<file path="src/rtl/bitser_sub_pkg.sv">
// -----------------------------------------------------------------------------
// bitser_sub_pkg
// Shared definitions for the bit-serial subtractor:
//   - state_e    : FSM state encoding (2'd3 is unused and recovers to IDLE)
//   - signed_ovf : two's-complement overflow rule for A - B
// -----------------------------------------------------------------------------
package bitser_sub_pkg;

    typedef enum logic [1:0] {
        ST_IDLE = 2'd0,
        ST_RUN  = 2'd1,
        ST_DONE = 2'd2
    } state_e;

    // Subtraction overflows only when the operand signs differ and the
    // result sign disagrees with the minuend sign.
    function automatic logic signed_ovf(input logic a_msb,
                                        input logic b_msb,
                                        input logic d_msb);
        return (a_msb != b_msb) && (d_msb != a_msb);
    endfunction

endpackage

</file>
<file path="src/rtl/bitser_sub_bit1sub.sv">
// -----------------------------------------------------------------------------
// bit1sub
// Purely combinational 1-bit full subtractor computing a - b - bin.
// Ports:
//   a, b, bin : minuend bit, subtrahend bit, borrow in
//   out       : difference bit
//   bout      : borrow out
// -----------------------------------------------------------------------------
module bit1sub (
    input  logic a,
    input  logic b,
    input  logic bin,
    output logic out,
    output logic bout
);

    assign out  = a ^ b ^ bin;
    // Borrow when b exceeds a, or when a == b and a borrow is already pending.
    assign bout = (~a & b) | (~(a ^ b) & bin);

endmodule

</file>
<file path="src/rtl/bitser_sub.sv">
// -----------------------------------------------------------------------------
// bitser_sub
// Bit-serial WIDTH-bit subtractor computing A - B, LSB first, one bit/clock.
// Ports:
//   clk, rst   : clock, synchronous active-high reset
//   start      : request, accepted only while ready=1
//   a, b       : minuend / subtrahend, sampled on the accepting edge
//   ready      : high in IDLE
//   done       : one-cycle pulse when the result is valid
//   diff       : A - B modulo 2^WIDTH
//   bout       : final borrow (unsigned A < B)
//   ovf        : signed two's-complement overflow
// -----------------------------------------------------------------------------
module bitser_sub
    import bitser_sub_pkg::*;
#(
    parameter int WIDTH = 8
) (
    input  logic             clk,
    input  logic             rst,
    input  logic             start,
    input  logic [WIDTH-1:0] a,
    input  logic [WIDTH-1:0] b,
    output logic             ready,
    output logic             done,
    output logic [WIDTH-1:0] diff,
    output logic             bout,
    output logic             ovf
);

    localparam int                CNT_W    = $clog2(WIDTH);
    localparam logic [CNT_W-1:0] CNT_LAST = CNT_W'(WIDTH - 1);
    localparam logic [CNT_W-1:0] CNT_ONE  = CNT_W'(1);

    state_e           state_q, state_d;
    logic [WIDTH-1:0] sa_q, sa_d;
    logic [WIDTH-1:0] sb_q, sb_d;
    logic [WIDTH-1:0] diff_q, diff_d;
    logic [CNT_W-1:0] cnt_q, cnt_d;
    logic             borrow_q, borrow_d;
    logic             a_msb_q, a_msb_d;
    logic             b_msb_q, b_msb_d;
    logic             bout_q, bout_d;
    logic             ovf_q, ovf_d;

    logic             d_s;
    logic             bo_s;

    // Single bit slice shared by every serial step.
    bit1sub u_slice (
        .a    (sa_q[0]),
        .b    (sb_q[0]),
        .bin  (borrow_q),
        .out  (d_s),
        .bout (bo_s)
    );

    // Next-state and datapath update for the IDLE/RUN/DONE sequencer.
    always_comb begin
        state_d  = state_q;
        sa_d     = sa_q;
        sb_d     = sb_q;
        diff_d   = diff_q;
        cnt_d    = cnt_q;
        borrow_d = borrow_q;
        a_msb_d  = a_msb_q;
        b_msb_d  = b_msb_q;
        bout_d   = bout_q;
        ovf_d    = ovf_q;

        case (state_q)
            ST_IDLE: begin
                if (start) begin
                    // diff is deliberately left alone; it shifts out during RUN.
                    sa_d     = a;
                    sb_d     = b;
                    a_msb_d  = a[WIDTH-1];
                    b_msb_d  = b[WIDTH-1];
                    borrow_d = 1'b0;
                    cnt_d    = '0;
                    state_d  = ST_RUN;
                end else begin
                    state_d  = ST_IDLE;
                end
            end
            ST_RUN: begin
                sa_d     = {1'b0, sa_q[WIDTH-1:1]};
                sb_d     = {1'b0, sb_q[WIDTH-1:1]};
                diff_d   = {d_s, diff_q[WIDTH-1:1]};
                borrow_d = bo_s;
                if (cnt_q == CNT_LAST) begin
                    // Last slice: d_s is the result MSB, bo_s the final borrow.
                    bout_d  = bo_s;
                    ovf_d   = signed_ovf(a_msb_q, b_msb_q, d_s);
                    state_d = ST_DONE;
                end else begin
                    cnt_d   = cnt_q + CNT_ONE;
                    state_d = ST_RUN;
                end
            end
            ST_DONE: begin
                state_d = ST_IDLE;
            end
            default: begin
                state_d = ST_IDLE;
            end
        endcase
    end

    // State and datapath registers with synchronous reset.
    always_ff @(posedge clk) begin
        if (rst) begin
            state_q  <= ST_IDLE;
            sa_q     <= '0;
            sb_q     <= '0;
            diff_q   <= '0;
            cnt_q    <= '0;
            borrow_q <= 1'b0;
            a_msb_q  <= 1'b0;
            b_msb_q  <= 1'b0;
            bout_q   <= 1'b0;
            ovf_q    <= 1'b0;
        end else begin
            state_q  <= state_d;
            sa_q     <= sa_d;
            sb_q     <= sb_d;
            diff_q   <= diff_d;
            cnt_q    <= cnt_d;
            borrow_q <= borrow_d;
            a_msb_q  <= a_msb_d;
            b_msb_q  <= b_msb_d;
            bout_q   <= bout_d;
            ovf_q    <= ovf_d;
        end
    end

    // Handshake outputs decode directly from the registered state.
    assign ready = (state_q == ST_IDLE);
    assign done  = (state_q == ST_DONE);
    assign diff  = diff_q;
    assign bout  = bout_q;
    assign ovf   = ovf_q;

endmodule

</file>
<file path="config.mk">
export PLATFORM = ihp-sg13g2
export DESIGN_NAME = bitser_sub
export DESIGN_NICKNAME = d
export VERILOG_FILES = /design/src/rtl/bitser_sub_pkg.sv /design/src/rtl/bitser_sub_bit1sub.sv /design/src/rtl/bitser_sub.sv
export SDC_FILE = /design/constraint.sdc
export NUM_CORES = 1
export LEC_CHECK = 0
export BUFFER_PORTS_ARGS = -buffer_cell sg13g2_buf_1
export CORE_ASPECT_RATIO = 1.1
export CORE_MARGIN = 20
export CORE_UTILIZATION = 43
export CTS_CLUSTER_SIZE = 5
export DETAILED_ROUTE_END_ITERATION = 6
export HOLD_SLACK_MARGIN = 0.15
export PLACE_DENSITY = 0.62
export RECOVER_POWER = 25
export SLEW_MARGIN = 20
export SYNTH_ARGS = -nofsm -noshare
export SYNTH_HDL_FRONTEND = slang
export SYNTH_SLANG_ARGS = --single-unit
</file>
<file path="constraint.sdc">
create_clock -name clk -period 2.35 [get_ports clk]
set_input_delay 0.235 -clock clk [delete_from_list [all_inputs] [get_ports clk]]
set_output_delay 0.235 -clock clk [all_outputs]
set_load 0.005 [all_outputs]
</file>
==> results_dict.tcl, run 1 <==
set metrics [dict create \
    ys.flop_type "dfrbpq_1" \
    cts_tree "done" \
    p_per_area_mw_per_mm2 331 \
    cts_setup_buffers 0 \
    synth_cells 193 \
    place.gp.congestion 0.499 \
    layout.nets 289 \
    antenna_left 0 \
    first_global_vias 1541 \
    hold_depth 3 \
    fin_cells 274 \
    arrival_ps 960 \
    cp-end-kind "output pin" \
    hold_class "in2reg" \
    layout-drive-gt1-share_pct 3.65 \
    cts_root_buffer "buf_4" \
    grtUsageTotal_pct 5.43 \
    static-leakage-power_nw 198 \
    rows 22 \
    cap_violations 0 \
    yosys_register_bits 34 \
    cts_buffers 9 \
    routed_via_density 5.09 \
    synth_compound_area_share_pct 18.5 \
    drc_errors 0 \
    hold_start "a[7]" \
    placed_cells_incl_taps 259 \
    cts_num_sinks 34 \
    final_cell_mix "buf_1 (45), dfrbpq_1 (34), tiehi (34)" \
    critPathRequiredTime_ps 2120 \
    cp_max_fo 8 \
    yosys.area_share.simple_pct 20.0 \
    antenna_found_initial 0 \
    start_kind "flop" \
    antenna_cells 0 \
    cts_hold_buf 0 \
    path_clk_slew_ps 40 \
    portBuffers 30 \
    die_area_mm2 0.0156 \
    drt-initial-drc-count 57 \
    drv_slew 0 \
    fill_cells 404 \
    outcome "finished clean" \
    setup_viol 0 \
    r2r_cells 5 \
    ys_types 24 \
    clk_latency_ps 220 \
    start_util_pct 46.2 \
    syn-mean-instance-area_um2 16.0 \
    grt_pass1_wl_mm 9.03 \
    post-route-period-util_pct 51.0 \
    ys_seq_area_share_pct 53.8 \
    synth_xor_xnor_area_share_pct 1.41 \
    criticalPathCategory "reg2out" \
    core_area_mm2 0.00671 \
    fp.dieH_um 129 \
    die_w_um 121 \
    worst_r2r_endpoint "sa_q[6]" \
    ir_drop_mv 3.20 \
    finalClockSkew_ps 3.69 \
    drv_fanout 0 \
    relSlewSlack_pct 86.4 \
    syn-cell-area_mm2 0.00310 \
    cts_resized 0 \
    tightest_slew_ps 341 \
    mostFrequentLayoutCell "buf_1" \
    cts.path.max_buffers 2 \
    htree_levels 3 \
    rrSetupSlack_ps 1340 \
    synth_comb_area_leader "simple AND/OR/NAND/NOR gates" \
    finalHoldViolCount 0 \
    drt_first_pass_iters 4 \
    vias 1396 \
    rsz0062_at_grt "no" \
    yosys_warnings 1 \
    fin_crit_ps 1200 \
    synthMuxAreaShare_pct 0.586 \
    nWellTaps 0 \
    grt_max_degree 9 \
    drt-wirelength-per-cell_um 20.0 \
    hpwl_mm 4.29 \
    ios 31 \
    r2r_start "state_q[0]" \
    setup_tns_ps 0 \
    gr-total-overflow 0 \
    area_growth_pct 19.1 \
    max_clock_freq_mhz 834 \
    wirelength_mm 5.48 \
    hold_path_end "sa_q[7]" \
]
per-layer routing:
metal / vias to the layer above / wire length (um) / track usage, %
Metal5: - / 0 / 0
Metal4: 0 / 39 / 0
Metal3: 10 / 2320 / 8.07
Metal2: 585 / 3120 / 14.4
Metal1: 801 / - / -
area by class of cell:
type	instances	area, um2	share of cell area (%)
multi-input combinational	140	1250	34.0
tie	34	247	6.69
clock inverter	6	32.7	0.885
inverter	6	32.7	0.885
timing repair buffer	45	327	8.85
clock buffer	9	131	3.54
sequential	34	1670	45.2
critical path: stages (launching register included):
cell and delay, ps:
dfrbpq_1 250, buf_1 160, buf_1 190, nor2_1 60
buf_1 80
how the worst max path moves through the flow:
| stage | slack, ps | start | end | depth (start not counted) |
|---|---|---|---|---|
| finish | 1150 | state_q[0] | done | 4 |
| detailed placement | 1240 | start | sa_q[1] | 6 |
| global placement | 1280 | start | sa_q[1] | 6 |
| floorplan | 1570 | sb_q[0] | ovf | 4 |
| global route | 1060 | state_q[0] | done | 4 |
| CTS | 1140 | state_q[0] | done | 4 |
metrics by stage:
step | power, mW | hold slack, ps | util (%) | area, um2 | worst slack (ps)
2_1_floorplan | 0.921 | 276 | - | 3340 | 1570
3_3_place_gp | 0.944 | 285 | 52.6 | 3530 | 1280
3_5_place_dp | 0.945 | 293 | 52.6 | 3530 | 1240
4_1_cts | 1.23 | 196 | 55.0 | 3690 | 1140
5_1_grt | 1.28 | 185 | 55.0 | 3690 | 1060
6_report | 1.22 | 205 | 55.0 | 3690 | 1150
cell usage after synthesis, types with 2 or more instances:
cell       n  area [um2]
dfrbpq_1  34        1670
a221oi_1   3        43.5
nand2b_1  26         236
nor2_1    15         109
nor3_1     2        18.1
nand2_1   27         196
a22oi_1    5        54.2
inv_1      6        32.7
buf_4      4        58.1
a21oi_1   25         227
buf_2      3        27.2
nand3_1    2        18.1
xnor2_1    2        29.0
o21ai_1   26         236
buf_1      4        29.0
power breakdown:
part | total, mW | switching [mW] | internal (mW)
Sequential | 0.833 | 0.0132 | 0.820
Combinational | 0.103 | 0.0599 | 0.0435
Clock | 0.285 | 0.137 | 0.148
Total | 1.22 | 0.210 | 1.01
sequential cells by signal, indices dropped and copies added (netlist names):
name      count
cnt_q         3
bout          1
a_msb_q       1
state_q       2
sb_q          8
borrow_q      1
b_msb_q       1
ovf           1
sa_q          8
diff          8
cell families after synthesis:
family	after synthesis
xor gates and xnor gates	3
other	1
muxes	1
AOI/OAI and AO/OA	60
and+or+nand+nor	76
buffers and inverters	18
DFF	34
No activity file was read; power rests on OpenSTA's default activity.
==> run 2, diff against run 1 <==
--- a/config.mk
+++ b/config.mk
@@ -5,6 +5,7 @@
 export SDC_FILE = /design/constraint.sdc
 export NUM_CORES = 1
 export LEC_CHECK = 0
+export ABC_AREA = 1
 export BUFFER_PORTS_ARGS = -buffer_cell sg13g2_buf_1
 export CORE_ASPECT_RATIO = 1.1
 export CORE_MARGIN = 20
==> constraint.sdc (replaced) <==
create_clock -name clk -period 1.2 [get_ports clk]
set_input_delay 0.12 -clock clk [delete_from_list [all_inputs] [get_ports clk]]
set_output_delay 0.12 -clock clk [all_outputs]
set_load 0.005 [all_outputs]
==> run 2 against run 1 <==
  * Non-clock buffer count grew 26
  * Power grew 100%
  * Count of clock-buffer cells in the layout is the same
  * Sequential power grew 99%
  * Critical path type is now in2reg
==> results_dict.tcl, run 2 <==
set metrics [dict create \
    die_w_um 119 \
    post-route-util_pct 60.4 \
    arrival_ps 1250 \
    hold_class "in2reg" \
    yosys_warnings 1 \
    portBuffers 30 \
    place.gp.congestion 0.479 \
    mostFrequentLayoutCell "buf_1" \
    tightest_slew_ps 205 \
    ys.flop_type "dfrbpq_1" \
    drt-initial-drc-count 82 \
    cts_num_sinks 34 \
    synth_top_area_share_pct 55.9 \
    rsz0062_at_grt "no" \
    die_area_mm2 0.0152 \
    ys_top_cells_by_area "dfrbpq_1 (56%), o21ai_1 (12%), a21oi_1 (10%)" \
    ys_types 21 \
    setup_tns_ps 0 \
    cts_buffers 9 \
    cts_tree "done" \
    start_kind "input port" \
    drv_slew 0 \
    final_cell_mix "buf_1 (52), o21ai_1 (40), dfrbpq_1 (34), tiehi (34), a21oi_1 (33)" \
    path_common_cell "dlygate4sd3_1" \
    ios 31 \
    cts_root_buffer "buf_4" \
    critPathRequiredTime_ps 1300 \
    finalClockSkew_ps 8.04 \
    cts.path.max_buffers 2 \
    relSlewSlack_pct 91.8 \
    syn-cell-area_mm2 0.00298 \
    antenna_left 0 \
    cap_violations 0 \
    antenna_found_initial 0 \
    vias 1466 \
    setup_viol 0 \
    drc_errors 0 \
    core_area_mm2 0.00655 \
    gr-total-overflow 0 \
    ys_seq_area_share_pct 55.9 \
    crit_buf_inv 4 \
    finalHoldViolCount 0 \
    antenna_cells 0 \
    path_clk_slew_ps 40 \
    drv_fanout 0 \
    path_cells "buf_1 -> dlygate4sd3_1 -> nand2_2 -> inv_1 -> nand2_1 -> a21oi_1 -> dlygate4sd3_1" \
    static-leakage-power_nw 183 \
    ir_drop_mv 6.36 \
    grt_max_degree 9 \
    max_clock_freq_mhz 870 \
    synth_cells 182 \
    routed_via_density 5.04 \
    total_power_mw 2.50 \
    drt-wirelength-per-cell_um 19.5 \
    wirelength_mm 5.66 \
    yosys_register_bits 34 \
    worst_hold_slack_ps 268 \
    p_per_area_mw_per_mm2 633 \
    area_growth_pct 32.7 \
    slowest_stage "dlygate4sd3_1" \
    fill_cells 354 \
    cp-end-kind "flop" \
    yosys.cell_count.top_type "o21ai_1" \
    outcome "finished clean" \
    critPathMaxStageDelay_ps 380 \
    hpwl_mm 4.11 \
    syn-mean-instance-area_um2 16.4 \
    cp_max_fo 5 \
    first_global_vias 1440 \
    fp.dieH_um 127 \
    drt_first_pass_iters 4 \
    synth_top_cells_by_count "o21ai_1 (40), dfrbpq_1 (34), a21oi_1 (33)" \
    htree_levels 3 \
    clk_latency_ps 220 \
    grt_pass1_wl_mm 8.74 \
    grtUsageTotal_pct 5.38 \
    fin_crit_ps 1150 \
    criticalPathCategory "in2reg" \
    rrSetupSlack_ps 90 \
    rows 22 \
    synth_top_area_cell "dfrbpq_1" \
    layout-drive-gt1-share_pct 5.15 \
    post-route-period-util_pct 95.8 \
    cp_top_family "buffers and inverters" \
    layout.nets 306 \
    nWellTaps 0 \
    start_util_pct 45.5 \
]
[run 2: cell types whose count changed after synthesis, moves of 3 or more]
cell      previous run  this run
buf_2                3         0
inv_1                6        13
nand2b_1            26        14
nor2_1              15         6
a21oi_1             25        33
nor2b_1              1         4
nand2_1             27        16
o21ai_1             26        40
a22oi_1              5         1
[run 2: area by class of cell]
class | instances | area, um2 | share of cell area (%)
Clock buffer | 9 | 131 | 3.31
Tie cell | 34 | 247 | 6.24
Multi-Input combinational cell | 122 | 1100 | 27.8
Clock inverter | 6 | 32.7 | 0.826
Timing Repair Buffer | 71 | 688 | 17.4
Inverter | 15 | 88.9 | 2.25
Sequential cell | 34 | 1670 | 42.1
[run 2: worst register-to-register path, stage by stage, from the launching register on]
cell           delay [ps]
dfrbpq_1              200
inv_1                  70
o21ai_1                60
buf_1                 120
nand2_1                70
a21oi_1                90
dlygate4sd3_1         380
[run 2: stage by stage]
| stage | setup WS [ps] | cells | area (um2) |
|---|---|---|---|
| floorplan | 321 | 215 | 3220 |
| finish | 50.8 | 291 | 3950 |
| detailed placement | 275 | 252 | 3440 |
| global route | 15.9 | 291 | 3950 |
| global placement | 305 | 252 | 3440 |
| CTS | 19.6 | 286 | 3910 |
[run 2: power by group]
| group | total [mW] | internal (mW) | switching [mW] |
|---|---|---|---|
| clock network | 0.566 | 0.289 | 0.276 |
| registers | 1.66 | 1.63 | 0.0344 |
| logic | 0.271 | 0.127 | 0.144 |
[run 2: final timing paths]
check                                start  endpoint  cells past startpoint
worst max-delay path                 start   sb_q[7]                      7
worst min-delay path                 start   sb_q[5]                      5
worst max register to register  state_q[1]   sb_q[7]                      6
worst min register to register    cnt_q[1]  cnt_q[1]                      2
[run 2: repair_timing]
action,4_1_cts,5_1_grt
setup buffers,0,5
endpoints found under the hold margin,20,0
gates resized for setup,0,1
hold buffers,19,0
endpoints found under the setup margin,0,1
[run 2: metal layers]
layer | routed length (um) | GRT usage (%)
Metal2 | 3120 | 14.6
Metal5 | 0 | 0
Metal3 | 2360 | 7.88
Metal4 | 183 | 0
[run 2: kinds of logic (layout without fill, tap and decap cells)]
logic type,Yosys count,in the layout,synth area share (%)
AO/OA/AOI/OAI,75,75,23.1
XOR/XNOR,2,2,0.975
buffers and inverters,25,101,7.01
flip-flops,34,34,55.9
other,1,34,0.244
AND/OR/NAND/NOR,45,45,12.7
